==> config.mk <==
export PLATFORM = asap7
export DESIGN_NAME = fadd_issue
export DESIGN_NICKNAME = d
export VERILOG_FILES = /design/src/rtl/fadd_issue.sv
export SDC_FILE = /design/constraint.sdc
export NUM_CORES = 1
export LEC_CHECK = 0
export ABC_AREA = 1
export ABC_CLOCK_PERIOD_IN_PS = 276
export BUFFER_PORTS_ARGS = -buffer_cell BUFx4_ASAP7_75t_R
export CAP_MARGIN = 20
export CORE_MARGIN = 1
export CORE_UTILIZATION = 40
export CORNER = BC
export DETAILED_ROUTE_END_ITERATION = 7
export GPL_TIMING_DRIVEN = 0
export SYNTH_ARGS = -nofsm -noshare
export SYNTH_HDL_FRONTEND = slang
export SYNTH_SLANG_ARGS = --single-unit
==> constraint.sdc <==
# times in ps, capacitances in fF
create_clock -name clk -period 276 [get_ports clk]
set_clock_uncertainty 5 [all_clocks]
set_input_delay 27.6 -clock clk [delete_from_list [all_inputs] [get_ports clk]]
set_output_delay 27.6 -clock clk [all_outputs]
set_load 0.5 [all_outputs]
==> src/rtl/fadd_issue.sv <==
// fadd_issue: issue/retire controller wrapped around the stage3 single-precision
// FP adder. It accepts FADD.S/FSUB.S micro-ops, unboxes and conditions the
// operands, resolves the rounding mode and drives the adder. It follows each op
// through the adder's fixed latency and returns NaN-boxed results in order,
// with their rd tag and flags, through a small FIFO. It also keeps the accrued
// fflags.
module fadd_issue #(
    parameter int N     = 32,
    parameter int LAT   = 2,
    parameter int DEPTH = 4
) (
    input  logic         clk,
    input  logic         rst_n,
    input  logic         in_valid,
    output logic         in_ready,
    input  logic [63:0]  in_rs1,
    input  logic [63:0]  in_rs2,
    input  logic         in_sub,
    input  logic [2:0]   in_rm,
    input  logic [4:0]   in_rd,
    input  logic [2:0]   fcsr_frm,
    input  logic         flush,
    output logic [N-1:0] fa_a,
    output logic [N-1:0] fa_b,
    output logic [2:0]   fa_frm,
    output logic         fa_valid,
    input  logic [N-1:0] fa_out,
    input  logic         fa_of,
    input  logic         fa_uf,
    input  logic         fa_nx,
    input  logic         fa_inv,
    output logic         out_valid,
    input  logic         out_ready,
    output logic [63:0]  out_data,
    output logic [4:0]   out_rd,
    output logic [4:0]   out_fflags,
    output logic         out_illegal,
    output logic [4:0]   fflags_acc,
    input  logic         fflags_clr
);

    localparam int PW = (DEPTH > 1) ? $clog2(DEPTH) : 1;
    localparam int CW = $clog2(DEPTH + 1);

    // ------------------------------------------------------------------
    // Helper functions
    // ------------------------------------------------------------------

    // A single-precision value is legal only when NaN-boxed in the 64-bit
    // register. Any other pattern reads as the canonical quiet NaN.
    function automatic logic [31:0] unbox_f(input logic [63:0] v);
        logic [31:0] r;
        if (v[63:32] == 32'hffff_ffff) begin
            r = v[31:0];
        end else begin
            r = 32'h7fc0_0000;
        end
        return r;
    endfunction

    // rm field 3'b111 selects the dynamic rounding mode from fcsr.
    function automatic logic [2:0] resolve_rm_f(input logic [2:0] rm, input logic [2:0] frm);
        logic [2:0] r;
        if (rm == 3'b111) begin
            r = frm;
        end else begin
            r = rm;
        end
        return r;
    endfunction

    // Encodings 101, 110 and 111 are reserved once resolved.
    function automatic logic rm_reserved_f(input logic [2:0] rm);
        logic r;
        case (rm)
            3'b101, 3'b110, 3'b111: r = 1'b1;
            default:                r = 1'b0;
        endcase
        return r;
    endfunction

    // Circular pointer increment that also works for a DEPTH that is not a power of two.
    function automatic logic [PW-1:0] ptr_inc_f(input logic [PW-1:0] p);
        logic [PW-1:0] r;
        if (p == PW'(DEPTH - 1)) begin
            r = {PW{1'b0}};
        end else begin
            r = p + PW'(1);
        end
        return r;
    endfunction

    // ------------------------------------------------------------------
    // Declarations
    // ------------------------------------------------------------------
    logic [2:0]    rm_s;
    logic          illegal_s;
    logic [31:0]   op_a_s;
    logic [31:0]   op_b_s;
    logic          accept_s;
    logic          pop_s;
    logic          push_s;
    logic [63:0]   push_data_s;
    logic [4:0]    push_ff_s;

    logic [CW-1:0] occ_r;
    logic [CW-1:0] occ_nxt_s;

    logic          trk_vld_r [0:LAT];
    logic [4:0]    trk_rd_r  [0:LAT];
    logic          trk_ill_r [0:LAT];

    logic [63:0]   fifo_data_r [0:DEPTH-1];
    logic [4:0]    fifo_rd_r   [0:DEPTH-1];
    logic [4:0]    fifo_ff_r   [0:DEPTH-1];
    logic          fifo_ill_r  [0:DEPTH-1];
    logic [PW-1:0] wr_ptr_r;
    logic [PW-1:0] rd_ptr_r;
    logic [CW-1:0] cnt_r;

    // ------------------------------------------------------------------
    // Handshake and credit
    // ------------------------------------------------------------------

    // Every accepted op holds a credit until it is popped, so the FIFO can never
    // overflow whatever the state of out_ready.
    assign in_ready = (occ_r < CW'(DEPTH)) && !flush && rst_n;
    assign accept_s = in_valid && in_ready;
    assign pop_s    = out_valid && out_ready;

    // Operand conditioning: unbox, flip the sign of b for FSUB, resolve the rounding mode.
    always_comb begin
        op_a_s    = unbox_f(in_rs1);
        op_b_s    = unbox_f(in_rs2);
        rm_s      = resolve_rm_f(in_rm, fcsr_frm);
        illegal_s = rm_reserved_f(rm_s);
        if (in_sub) begin
            op_b_s = {~op_b_s[31], op_b_s[30:0]};
        end else begin
            op_b_s = op_b_s;
        end
    end

    // Next occupancy: flush empties it, and accept with pop in the same cycle cancel out.
    always_comb begin
        occ_nxt_s = occ_r;
        if (flush) begin
            occ_nxt_s = {CW{1'b0}};
        end else if (accept_s && !pop_s) begin
            occ_nxt_s = occ_r + CW'(1);
        end else if (!accept_s && pop_s) begin
            occ_nxt_s = occ_r - CW'(1);
        end else begin
            occ_nxt_s = occ_r;
        end
    end

    // Occupancy register.
    always_ff @(posedge clk) begin
        if (!rst_n) begin
            occ_r <= {CW{1'b0}};
        end else begin
            occ_r <= occ_nxt_s;
        end
    end

    // ------------------------------------------------------------------
    // Adder operand register
    // ------------------------------------------------------------------

    // Launches legal ops into the adder. An illegal op never reaches it but is still tracked.
    always_ff @(posedge clk) begin
        if (!rst_n) begin
            fa_a     <= {N{1'b0}};
            fa_b     <= {N{1'b0}};
            fa_frm   <= 3'b000;
            fa_valid <= 1'b0;
        end else if (accept_s && !illegal_s) begin
            fa_a     <= N'(op_a_s);
            fa_b     <= N'(op_b_s);
            fa_frm   <= rm_s;
            fa_valid <= 1'b1;
        end else begin
            fa_valid <= 1'b0;
        end
    end

    // ------------------------------------------------------------------
    // In-flight tracker
    // ------------------------------------------------------------------

    // Stage 0 lines up with fa_valid and stage LAT lines up with fa_out. Illegal
    // ops take the same path so that ordering is preserved.
    always_ff @(posedge clk) begin
        if (!rst_n) begin
            for (int k = 0; k <= LAT; k++) begin
                trk_vld_r[k] <= 1'b0;
                trk_rd_r[k]  <= 5'd0;
                trk_ill_r[k] <= 1'b0;
            end
        end else if (flush) begin
            for (int k = 0; k <= LAT; k++) begin
                trk_vld_r[k] <= 1'b0;
            end
        end else begin
            trk_vld_r[0] <= accept_s;
            trk_rd_r[0]  <= in_rd;
            trk_ill_r[0] <= illegal_s;
            for (int k = 1; k <= LAT; k++) begin
                trk_vld_r[k] <= trk_vld_r[k-1];
                trk_rd_r[k]  <= trk_rd_r[k-1];
                trk_ill_r[k] <= trk_ill_r[k-1];
            end
        end
    end

    // Result entry built from the adder output for the op leaving the last tracker stage.
    always_comb begin
        push_s = trk_vld_r[LAT];
        if (trk_ill_r[LAT]) begin
            push_data_s = 64'd0;
            push_ff_s   = 5'b00000;
        end else begin
            push_data_s = {32'hffff_ffff, fa_out[31:0]};
            push_ff_s   = {fa_inv, 1'b0, fa_of, fa_uf, fa_nx};
        end
    end

    // ------------------------------------------------------------------
    // Result FIFO
    // ------------------------------------------------------------------

    // In-order result buffer. The storage is cleared on reset so that the head reads as zero.
    always_ff @(posedge clk) begin
        if (!rst_n) begin
            for (int k = 0; k < DEPTH; k++) begin
                fifo_data_r[k] <= 64'd0;
                fifo_rd_r[k]   <= 5'd0;
                fifo_ff_r[k]   <= 5'd0;
                fifo_ill_r[k]  <= 1'b0;
            end
            wr_ptr_r <= {PW{1'b0}};
            rd_ptr_r <= {PW{1'b0}};
            cnt_r    <= {CW{1'b0}};
        end else if (flush) begin
            wr_ptr_r <= {PW{1'b0}};
            rd_ptr_r <= {PW{1'b0}};
            cnt_r    <= {CW{1'b0}};
        end else begin
            if (push_s) begin
                fifo_data_r[wr_ptr_r] <= push_data_s;
                fifo_rd_r[wr_ptr_r]   <= trk_rd_r[LAT];
                fifo_ff_r[wr_ptr_r]   <= push_ff_s;
                fifo_ill_r[wr_ptr_r]  <= trk_ill_r[LAT];
                wr_ptr_r              <= ptr_inc_f(wr_ptr_r);
            end else begin
                wr_ptr_r <= wr_ptr_r;
            end
            if (pop_s) begin
                rd_ptr_r <= ptr_inc_f(rd_ptr_r);
            end else begin
                rd_ptr_r <= rd_ptr_r;
            end
            case ({push_s, pop_s})
                2'b10:   cnt_r <= cnt_r + CW'(1);
                2'b01:   cnt_r <= cnt_r - CW'(1);
                default: cnt_r <= cnt_r;
            endcase
        end
    end

    // The head entry is read straight from storage registers, so it stays stable while stalled.
    assign out_valid   = (cnt_r != {CW{1'b0}});
    assign out_data    = fifo_data_r[rd_ptr_r];
    assign out_rd      = fifo_rd_r[rd_ptr_r];
    assign out_fflags  = fifo_ff_r[rd_ptr_r];
    assign out_illegal = fifo_ill_r[rd_ptr_r];

    // ------------------------------------------------------------------
    // Accrued exception flags
    // ------------------------------------------------------------------

    // Sticky OR of popped flags. A clear in the same cycle as a pop keeps only the popped flags.
    always_ff @(posedge clk) begin
        if (!rst_n) begin
            fflags_acc <= 5'b00000;
        end else if (pop_s) begin
            if (fflags_clr) begin
                fflags_acc <= out_fflags;
            end else begin
                fflags_acc <= fflags_acc | out_fflags;
            end
        end else if (fflags_clr) begin
            fflags_acc <= 5'b00000;
        end else begin
            fflags_acc <= fflags_acc;
        end
    end

endmodule

==> impl_results.md, run 1 <==
- Root Driver: BUFx8
- Clk pwr share: 41.4%
- DIE AREA: approximately 550 um^2
- Nets@finish: 2306
- Leakage: 174.5 nW
- Mapped Area: 184.5 um^2
- Clock sink count: 277
- Post-synthesis register bit count: about 280
- Maximum vdd drop: between 6 and 7 mV
- Highest fanout seen on the critical path: 8
- Clk buf depth: 3
- Core Util, Final: between 50% and 60%
- First-pass GRT wire length: 7659 um
- Total GRT Usage: 10.59%
- Sw frac: a little over a fifth
- Syn avg cell area: between 0.1 and 0.15 um^2
- Ports: 332
- PortBufs: about 330
- Routed vias: 15.16k
- DR vias/cell: 6.619
- Clk slew on worst S/H paths: 17 ps
- Residual DRC: 0
- Skew-Pair Late Insertion Delay: 66 ps
- Hold crit path type: input port to flip-flop
- CTS Buf Count: 16
- CP required: about 240 ps
- Violated checks: negative setup slack
- Dpl ws: -56.17 ps
- Synth Instances: 1490
- Wire per inst: about 2.2 um
- WP data arrival: roughly 260 ps
- Net Switching: 0.0006889 W
- Initial Util: ~40%
- Fill cells: around 2.4k
- Share of cells above drive strength 1: 37.88%
- Area Growth Syn to Fin: 38.95%
- Setup repair after global routing missed its margin: yes
- Tcrit/Tclk final: 105.3%
- Fmax: about 3400 MHz
- Pint: between 0.002 and 0.0025 W
- Pwr/cell area: 12340 mW/mm^2
- Slew Limit Fails: 0
- Reg power frac: 48.6%
- N_diodes: 0
- Synth cell types: 29
- Die Width: 23.48 um
- Post-DRT Antenna Nets: 0
- Setup-failing EPs final: 61
- Routed WL: 4941 um
- Multi-input logic area: between 80 and 90 um^2
- Max_slew headroom: between 70% and 80%
- Status: complete, but fails checks
- First drt pass iteration count: 4
- DP Cell Count: 1977
- CP Capture Type: output pin
- Worst Setup Slack, final: -14.52 ps
- Maxcap violations: 0
- Global placer's final weighted congestion: 0.5690
- CP Launch Type: flip-flop
- Pin count of the biggest net entering global routing: 26
- Design area: 256.4 um^2
- FF+latch area: approximately 80 um^2
- Starting DRT DRC Count: 227
- CTS tree: built
- Finished Layout Cells: 2291
- # rows: 79
- Crit Path Category: flip-flop to output pin
- Htree depth: 1
- Global route overflow: 0
- Setup TNS: -534.6 ps
- Core Region: 457.3 um^2
- Post-synthesis sequential area ratio: 43.78%
- Dpl cell area: 222.6 um^2
- Syn. warnings: 1
- Die Ht: 23.48 um
- Gate power share: 10.0%
- Worst-margin pin slew: 78.08 ps
- Hold Violations, Final: 0
- Vias in the first global route: 14.62k
- Post-DP HPWL: 3542 um
- Tmin final: slightly below 300 ps
-- per-layer routing --
layer / track usage, % / vias to the layer above / share of wire (%) / routed length [um]
M3: 20.60 / 854 / 45 / 2246
M6: 0.2664 / 2 / 0.24 / 12
M5: 2.031 / 14 / 3.0 / 149
M1: - / 6116 / - / -
M4: 5.131 / 162 / 13 / 618
M7: 0 / - / 0 / 0
M2: 24.01 / 8015 / 39 / 1914
-- cells in the final DEF (no fill, tap or decap), types with 9 or more instances in the layout --
| cell type | instances |
|---|---|
| INVx1 | 262 |
| AND3x1 | 51 |
| AO21x1 | 226 |
| BUFx6f | 37 |
| AND2x2 | 9 |
| BUFx3 | 54 |
| BUFx16f | 14 |
| AO22x1 | 102 |
| BUFx4 | 295 |
| DFFHQNx1 | 276 |
| NOR2x1 | 113 |
| NAND3x1 | 22 |
| AO32x1 | 42 |
| BUFx12f | 13 |
| AOI21x1 | 15 |
| BUFx2 | 338 |
| NAND2x1 | 154 |
| OA21x2 | 9 |
| AND4x1 | 16 |
| OAI22x1 | 37 |
-- registers in the layout, indices dropped and copies added, names as in the netlist, named ones only --
name	flops
trk_rd_r	15
occ_r	3
fa_a	32
fifo_rd_r	20
fflags_acc	4
fifo_ill_r	4
fifo_ff_r	16
cnt_r	3
trk_ill_r	3
fa_frm	3
trk_vld_r	3
fa_b	32
wr_ptr_r	2
fifo_data_r	132
fa_valid	1
rd_ptr_r	2
-- logic make-up after synthesis --
group	share of synthesized area, %
other cells	0.02371
xor+xnor	0.1738
fa+ha+maj	0.1106
buf+inv	11.62
simple gates	18.74
flops	43.78
compound gates	25.56
-- power by group through the flow --
stage / sequential (W) / combinational [W] / clock, W
2_1_floorplan: 0.00159 / 0.0000978 / 0
3_3_place_gp: 0.00159 / 0.000237 / 0
3_5_place_dp: 0.00159 / 0.000238 / 0
4_1_cts: 0.00154 / 0.000315 / 0.00132
5_1_grt: 0.00154 / 0.000331 / 0.00136
6_report: 0.00154 / 0.000317 / 0.00131
-- cells in the mapped netlist --
library cell / count / area, um^2
FAx1: 1 / 0.2041
AO32x1: 42 / 4.899
BUFx6f: 1 / 0.1458
INVx3: 2 / 0.1458
OAI22x1: 37 / 5.395
INVx1: 264 / 11.55
NOR2x1: 113 / 9.885
AND2x2: 9 / 0.7873
AOI211x1: 1 / 0.1750
OA211x2: 1 / 0.1166
INVx2: 2 / 0.1166
AO22x1: 102 / 13.38
NAND2x1: 155 / 13.56
BUFx4f: 2 / 0.2333
AOI21x1: 15 / 1.750
DFFHQNx1: 277 / 80.77
BUFx3: 4 / 0.3499
NAND3x1: 22 / 3.528
AND3x2: 1 / 0.1021
AND3x1: 51 / 4.461
OAI21x1: 5 / 0.5832
NAND2x2: 3 / 0.4374
TIELOx1: 1 / 0.04374
OR2x2: 2 / 0.1750
OA21x2: 9 / 0.9185
XOR2x2: 2 / 0.3208
AND4x1: 16 / 1.633
BUFx2: 122 / 8.894
AO21x1: 228 / 19.95
-- timing repair --
action | 4_1_cts | 5_1_grt
setup buffers | 14 | 3
pin swaps | 6 | 14
setup endpoints to repair | 70 | 70
gates cloned | 3 | 3
gates resized for setup | 160 | 27
hold endpoints to repair | 225 | 5
hold buffers | 262 | 5
-- worst max-delay path, cell delays in order, from the launching register on --
cell,delay (ps)
DFFHQNx2,53
BUFx6f,21
BUFx12f,13
AO21x1,14
AO21x2,29
NAND2x2,25
BUFx3,19
BUFx6f,11
-- final timing paths --
path / from / to / slack, ps / depth (start not counted)
setup / recovery: flip-flop / out_data[34] / -15 / 7
hold / removal: fa_out[1] / fifo_data_r[1][1] / 1 / 4
setup reg to reg: trk_vld_r[0][2] / fifo_data_r[0][28] / 33 / 6
hold reg to reg: trk_vld_r[0][0] / trk_vld_r[0][1] / 28 / 1
-- through the flow --
stage / hold WS (ps) / power [W]
floorplan: 22.79 / 0.001686
global placement: 28.07 / 0.001826
detailed placement: 28.11 / 0.001827
CTS: 0.03923 / 0.003175
global route: 0.09760 / 0.003226
finish: 1.350 / 0.003163
-- area by class of cell --
type	count	share of cell area, %
Clock inverter	1	0.02843
Multi-Input combinational cell	818	32.29
Inverter	268	4.646
Clock buffer	27	2.889
Tie cell	2	0.03412
Sequential cell	277	31.51
Timing Repair Buffer	615	22.16
Tap cell	158	1.797
Buffer	125	4.646
Power figures use the tool's default switching activity.
==> run 2: changes to the inputs <==
--- a/config.mk
+++ b/config.mk
@@ -9,7 +9,7 @@
 export ABC_CLOCK_PERIOD_IN_PS = 276
 export BUFFER_PORTS_ARGS = -buffer_cell BUFx4_ASAP7_75t_R
 export CAP_MARGIN = 20
-export CORE_MARGIN = 1
+export CORE_MARGIN = 2
 export CORE_UTILIZATION = 40
 export CORNER = BC
 export DETAILED_ROUTE_END_ITERATION = 7
==> constraint.sdc (replaced) <==
# times in ps, capacitances in fF
create_clock -name clk -period 276 [get_ports clk]
set_clock_uncertainty 5 [all_clocks]
set_input_delay 27.6 -clock clk [delete_from_list [all_inputs] [get_ports clk]]
set_output_delay 27.6 -clock clk [all_outputs]
set_load 10 [all_outputs]
==> impl_results.md, run 2 (synthesis results as in run 1) <==
- Most common cell on crit path: BUFx6f
- Violated checks: negative setup slack
- Setup-failing EPs final: 42 (-31%)
- First-pass GRT wire length: 7933 um (+3.6%)
- Worst Setup Slack, final: -20.76 ps (-6.240 ps)
- Setup repair after global routing missed its margin: yes
- Dpl ws: -34.80 ps (+21.37 ps)
- CP required: 243 ps (about the same)
- Nets@finish: 2307 (+0.043%)
- Gate power share: 11.9% (+1.9 points)
- Largest register FFs: 132 (unchanged)
- Die Ht: 25.48 um (+8.5%)
- Tmin final: 296.8 ps (+6.240 ps)
- DR vias/cell: 6.605 (-0.20%)
- Clk pwr share: 36.9% (-4.5 points)
- WP buf/inv: 4 (unchanged)
- PortBufs: 328 (unchanged)
- Most common cell after layout, fill and taps aside: BUFx2
- Worst path slowest cell: DFFHQNx2
- CTS Buf Count: 16 (unchanged)
- Tcrit/Tclk final: 107.5% (+2.3 points)
- CP Cell Sequence: BUFx6f > BUFx6f > AO21x1 > AO21x2 > NAND2x2 > BUFx3 > BUFx6f
- CP peak stage delay: 52 ps (about the same)
- Root Driver: BUFx8
- Total GRT Usage: 9.522% (-1.1 points)
- Vias in the first global route: 14.46k (-1.1%)
- Pint: 0.002304 W (-6.9%)
- Global placer's final weighted congestion: 0.5741 (+0.90%)
- Commonest non-fill, non-tap cells in the layout: 342 x BUFx2, 276 x DFFHQNx1, 262 x INVx1
- Largest Register: fifo_data_r
- Net Switching: 0.0007039 W (+2.2%)
- Maximum vdd drop: 7.097 mV (+1.5%)
- Area Growth Syn to Fin: 38.53%
- Worst-margin pin slew: 74.59 ps (-3.496 ps)
- Crit Path Category: flip-flop to output pin
- Share of cells above drive strength 1: 37.79% (-0.087 points)
- Family with the most delay on the worst path: buffers and inverters
- Pin count of the biggest net entering global routing: 24 (-7.7%)
- Fmax: 3370 MHz (-2.1%)
- First drt pass iteration count: 4 (unchanged)
- Residual DRC: 0 (unchanged)
- Hold Violations, Final: 0 (unchanged)
- Clk buf depth: 3 (unchanged)
- Design area: 255.6 um^2 (-0.30%)
- Dpl cell area: 222.6 um^2 (unchanged)
- Sw frac: 23.40% (+1.6 points)
- Clock sink count: 277 (unchanged)
- Global route overflow: 0 (unchanged)
- Starting DRT DRC Count: 188 (-17%)
- Leakage: 173.4 nW (-0.63%)
- Overall power: 0.003008 W (-4.9%)
- Max_slew headroom: 76.69% (+1.1 points)
- DIE AREA: 649.1 um^2 (+18%)
- Post-DRT Antenna Nets: 0 (unchanged)
- Clk slew on worst S/H paths: 18 ps (about the same)
- Wire per inst: 2.309 um (+7.1%)
- CTS tree: built
- Maxcap violations: 0 (unchanged)
- Skew-Pair Late Insertion Delay: 65 ps (about the same)
- # rows: 78 (-1.3%)
- Die Width: 25.48 um (+8.5%)
- Reg power frac: 51.1% (+2.5 points)
- Post-DP HPWL: 3871 um (+9.3%)
- Slew Limit Fails: 0 (unchanged)
- Core Region: 450.3 um^2 (-1.5%)
- Hold crit path type: input port to flip-flop
- Pwr/cell area: 11770 mW/mm^2 (-4.6%)
- Ports: 332 (unchanged)
- Status: complete, but fails checks
- Highest fanout seen on the critical path: 10 (+2)
- Routed WL: 5279 um (+6.8%)
- Initial Util: 40.97% (+0.62 points)
- N_diodes: 0 (unchanged)
- Top Registers: fifo_data_r (132), fa_a (32), fa_b (32)
- CP Launch Type: flip-flop
- Htree depth: 1 (unchanged)
- CP Capture Type: output pin
- WP data arrival: 264 ps (+6 ps)
- Routed vias: 15.10k (-0.42%)
run 2: changes by cell type in the layout (fill, tap and decap cells not counted):
cell	previous run	this run
BUFx4f	7	17
BUFx24	3	0
BUFx6f	37	73
BUFx3	54	48
BUFx4	295	258
BUFx12	3	2
BUFx2	338	342
BUFx12f	13	7
run 2: worst paths after layout:
path / start / end / slack [ps] / cells after the start
worst max register to register: trk_vld_r[0][2] / fifo_ff_r[2][4] / 30 / 6
worst min register to register: trk_vld_r[0][0] / trk_vld_r[0][1] / 26 / 1
worst min-delay path: fcsr_frm[0] / fa_frm[0] / 3 / 5
worst max-delay path: flip-flop / out_data[40] / -21 / 7
run 2: cell type report:
class,count,area (um^2)
clock inverter,1,0.07290
clock buffer,23,5.817
buffer,127,11.75
tap,156,4.549
fill,2340,194.7
timing repair buffer,614,57.84
tie,2,0.08748
inverter,268,11.91
sequential,277,80.79
multi-input combinational,818,82.79
run 2: repair_timing:
action	in CTS	in global routing
endpoints found under the setup margin	70	70
endpoints found under the hold margin	225	13
setup buffers	17	0
resized for setup	225	17
pin swaps	16	10
hold buffers	261	8
cloned	3	0
run 2: routing by layer:
layer | wire, um | global-route usage [%]
M2 | 1980 | 20.51
M3 | 2348 | 18.37
M4 | 754 | 5.629
M5 | 193 | 2.196
M6 | 3 | 0
M7 | 0 | 0
run 2: power by group through the flow:
stage | Clock (W) | Sequential, W | Combinational [W]
final | 0.00111 | 0.00154 | 0.000359
after global routing | 0.00116 | 0.00154 | 0.000372
after global placement | 0 | 0.00159 | 0.000277
after detailed placement | 0 | 0.00159 | 0.000277
after CTS | 0.00112 | 0.00154 | 0.000356
after floorplan | 0 | 0.00159 | 0.000136
run 2: through the flow:
step	hold slack (ps)	cells	TNS (ps)	utilization (%)
6_report	2.678	2286	-576.7	56.76
5_1_grt	0.1308	2286	-1025	56.76
4_1_cts	0.07691	2279	-660.4	56.57
3_5_place_dp	28.14	1975	-1057	49.44
3_3_place_gp	27.93	1975	-980.0	49.44
2_1_floorplan	22.79	1491	0	-
run 2: worst register-to-register path: stages (launching register included):
cell and delay (ps):
DFFHQNx1 53, INVx1 16, AND3x1 32, AND3x1 43, NOR2x1 34, BUFx2 33
AO22x1 26
==> run 3: changes to the inputs <==
--- a/config.mk
+++ b/config.mk
@@ -8,7 +8,7 @@
 export ABC_AREA = 1
 export ABC_CLOCK_PERIOD_IN_PS = 276
 export BUFFER_PORTS_ARGS = -buffer_cell BUFx4_ASAP7_75t_R
-export CAP_MARGIN = 20
+export CAP_MARGIN = 10
 export CORE_MARGIN = 2
 export CORE_UTILIZATION = 40
 export CORNER = BC
==> constraint.sdc (replaced) <==
# times in ps, capacitances in fF
create_clock -name clk -period 276 [get_ports clk]
set_clock_uncertainty 5 [all_clocks]
set_input_delay 0 -clock clk [delete_from_list [all_inputs] [get_ports clk]]
set_output_delay 0 -clock clk [all_outputs]
set_load 10 [all_outputs]
==> impl_results.md, run 3 (synthesis results as in run 1) <==
- Leakage: 177.9 nW (+2.5%)
- Nets@finish: 2548 (+10%)
- Worst path slowest cell: DFFHQNx2
- CP Capture Type: output pin
- Post-DRT Antenna Nets: 0 (unchanged)
- Crit path to: out_data[61]
- Maximum vdd drop: 7.885 mV (+11%)
- M3 WL: 2513 um (+7.0%)
- Slew Limit Fails: 0 (unchanged)
- Overall power: 0.003057 W (+1.6%)
- # rows: 78 (unchanged)
- Htree depth: 1 (unchanged)
- Starting DRT DRC Count: 190 (+1.1%)
- DIE AREA: 649.1 um^2 (unchanged)
- Skew-Pair Late Insertion Delay: 65 ps (about the same)
- DRT M2 WL: 2022 um (+2.1%)
- Clk buf depth: 3 (unchanged)
- WP data arrival: 261 ps (-3 ps)
- WP buf/inv: 4 (unchanged)
- Commonest non-fill, non-tap cells in the layout: 625 x BUFx2, 297 x BUFx4, 276 x DFFHQNx1
- Initial Util: 40.97% (unchanged)
- Die Ht: 25.48 um (unchanged)
- Setup repair after global routing missed its margin: no
- Routed WL: 5500 um (+4.2%)
- Worst r2r dst: fifo_ff_r[2][4]
- Largest Register: fifo_data_r
- PortBufs: 328 (unchanged)
- Dpl cell area: 222.6 um^2 (unchanged)
- Core Region: 450.3 um^2 (unchanged)
- Clock sink count: 277 (unchanged)
- N_diodes: 0 (unchanged)
- Levels on crit path: 7 (unchanged)
- Setup-failing EPs final: 0 (-100%)
- Fmax: 3758 MHz (+12%)
- First-pass GRT wire length: 8094 um (+2.0%)
- Most common cell after layout, fill and taps aside: BUFx2
- Clk slew on worst S/H paths: 15 ps (-3 ps)
- R2R Setup Slk: 32 ps (+2 ps)
- Highest fanout seen on the critical path: 10 (unchanged)
- Family with the most delay on the worst path: buffers and inverters
- Global route overflow: 0 (unchanged)
- Residual DRC: 0 (unchanged)
- Hold crit path type: input port to flip-flop
- Tcrit/Tclk final: 96.42% (-11 points)
- Share of cells above drive strength 1: 44.12% (+6.3 points)
- Routed vias: 16.09k (+6.5%)
- Top Registers: fifo_data_r (132), fa_a (32), fa_b (32)
- Vias in the first global route: 15.10k (+4.4%)
- Ports: 332 (unchanged)
- Root Driver: BUFx8
- First drt pass iteration count: 4 (unchanged)
- Hold Violations, Final: 0 (unchanged)
- Global placer's final weighted congestion: 0.5741 (unchanged)
- R2R depth: 6 (unchanged)
- Max_slew headroom: 76.18% (-0.51 points)
- Worst-margin pin slew: 76.21 ps (+1.623 ps)
- CP Cell Sequence: INVx3 > BUFx12f > AO21x1 > AO21x2 > NAND2x2 > BUFx2 > BUFx4f
- CP peak stage delay: 49 ps (-2 ps)
- CTS Buf Count: 16 (unchanged)
- Status: complete, no violations
- WL M4: 773 um (+2.5%)
- Pin count of the biggest net entering global routing: 24 (unchanged)
- CP Launch Type: flip-flop
- Total GRT Usage: 9.651% (+0.13 points)
- Die Width: 25.48 um (unchanged)
- DR vias/cell: 6.366 (-3.6%)
- Pwr/cell area: 11370 mW/mm^2 (-3.4%)
- Largest register FFs: 132 (unchanged)
- Core Util, Final: 59.72% (+3.0 points)
- CP required: 271 ps (+28 ps)
- CTS tree: built
- R2r startpoint: trk_vld_r[0][2]
- Design area: 269.0 um^2 (+5.2%)
- Wire per inst: 2.176 um (-5.7%)
- Post-DP HPWL: 3871 um (unchanged)
- Tmin final: 266.1 ps (-30.65 ps)
- Maxcap violations: 0 (unchanged)
- Crit Path Category: flip-flop to output pin
- Area Growth Syn to Fin: 45.77%
[run 3: cell types whose count changed in the layout (fill, tap and decap cells not counted)]
cell | before | now
BUFx3 | 48 | 21
BUFx12f | 7 | 1
BUFx2 | 342 | 625
BUFx6f | 73 | 14
BUFx4f | 17 | 28
BUFx4 | 258 | 297
[run 3: per-stage QoR]
| step | instances | hold slack (ps) | TNS [ps] | setup slack (ps) |
|---|---|---|---|---|
| final | 2527 | 0.4379 | 0 | 9.891 |
| after detailed placement | 1975 | 12.68 | -178.2 | -7.196 |
| after floorplan | 1491 | -4.814 | 0 | 30.59 |
| after CTS | 2414 | -41.82 | 0 | 0.1117 |
| after global routing | 2527 | -0.06330 | 0 | 0.5457 |
| after global placement | 1975 | 12.42 | -103.1 | -4.506 |
[run 3: what timing repair did]
item / in CTS / in global routing
setup buffers: 9 / 0
hold endpoints to repair: 252 / 199
hold buffers: 404 / 117
pin swaps: 6 / 3
endpoints found under the setup margin: 70 / 31
cloned: 3 / 0
resized for setup: 89 / 5
[run 3: worst min path at each step]
stage,slack (ps),start,end,cells past startpoint
global placement,12,rst_n,fflags_acc[4],2
global route,-0.06,in_rs2[14],fa_b[14],7
detailed placement,13,rst_n,fflags_acc[2],2
floorplan,-5,in_sub,fa_b[31],2
CTS,-42,in_rs1[17],fa_a[17],5
finish,0.4,fa_out[31],fifo_data_r[1][31],6
[run 3: area by class of cell]
| class | count | area [um^2] |
|---|---|---|
| Fill cell | 2349 | 181.4 |
| Multi-Input combinational cell | 818 | 82.79 |
| Sequential cell | 277 | 80.79 |
| Timing Repair Buffer | 858 | 72.93 |
| Inverter | 268 | 11.91 |
| Buffer | 124 | 10.02 |
| Clock buffer | 23 | 5.817 |
| Tap cell | 156 | 4.549 |
| Tie cell | 2 | 0.08748 |
| Clock inverter | 1 | 0.07290 |
[run 3: where the power goes]
part           internal, W  switching (W)
registers          0.00153     0.00000804
clock network     0.000584       0.000530
logic             0.000224       0.000181
[run 3: worst register-to-register path: stages, from the launching register on]
cell and delay (ps):
DFFHQNx1 53, INVx1 16, AND3x1 32, AND3x1 43, NOR2x1 33, BUFx2 33, AO22x1 26
[run 3: metal layers]
metal	part of all wire (%)	vias up	GRT usage, %
M6	0	0	0
M2	37	8464	20.41
M4	14	153	5.618
M3	46	872	19.04
M7	0	-	0
M1	-	6596	-
M5	3.5	2	2.166
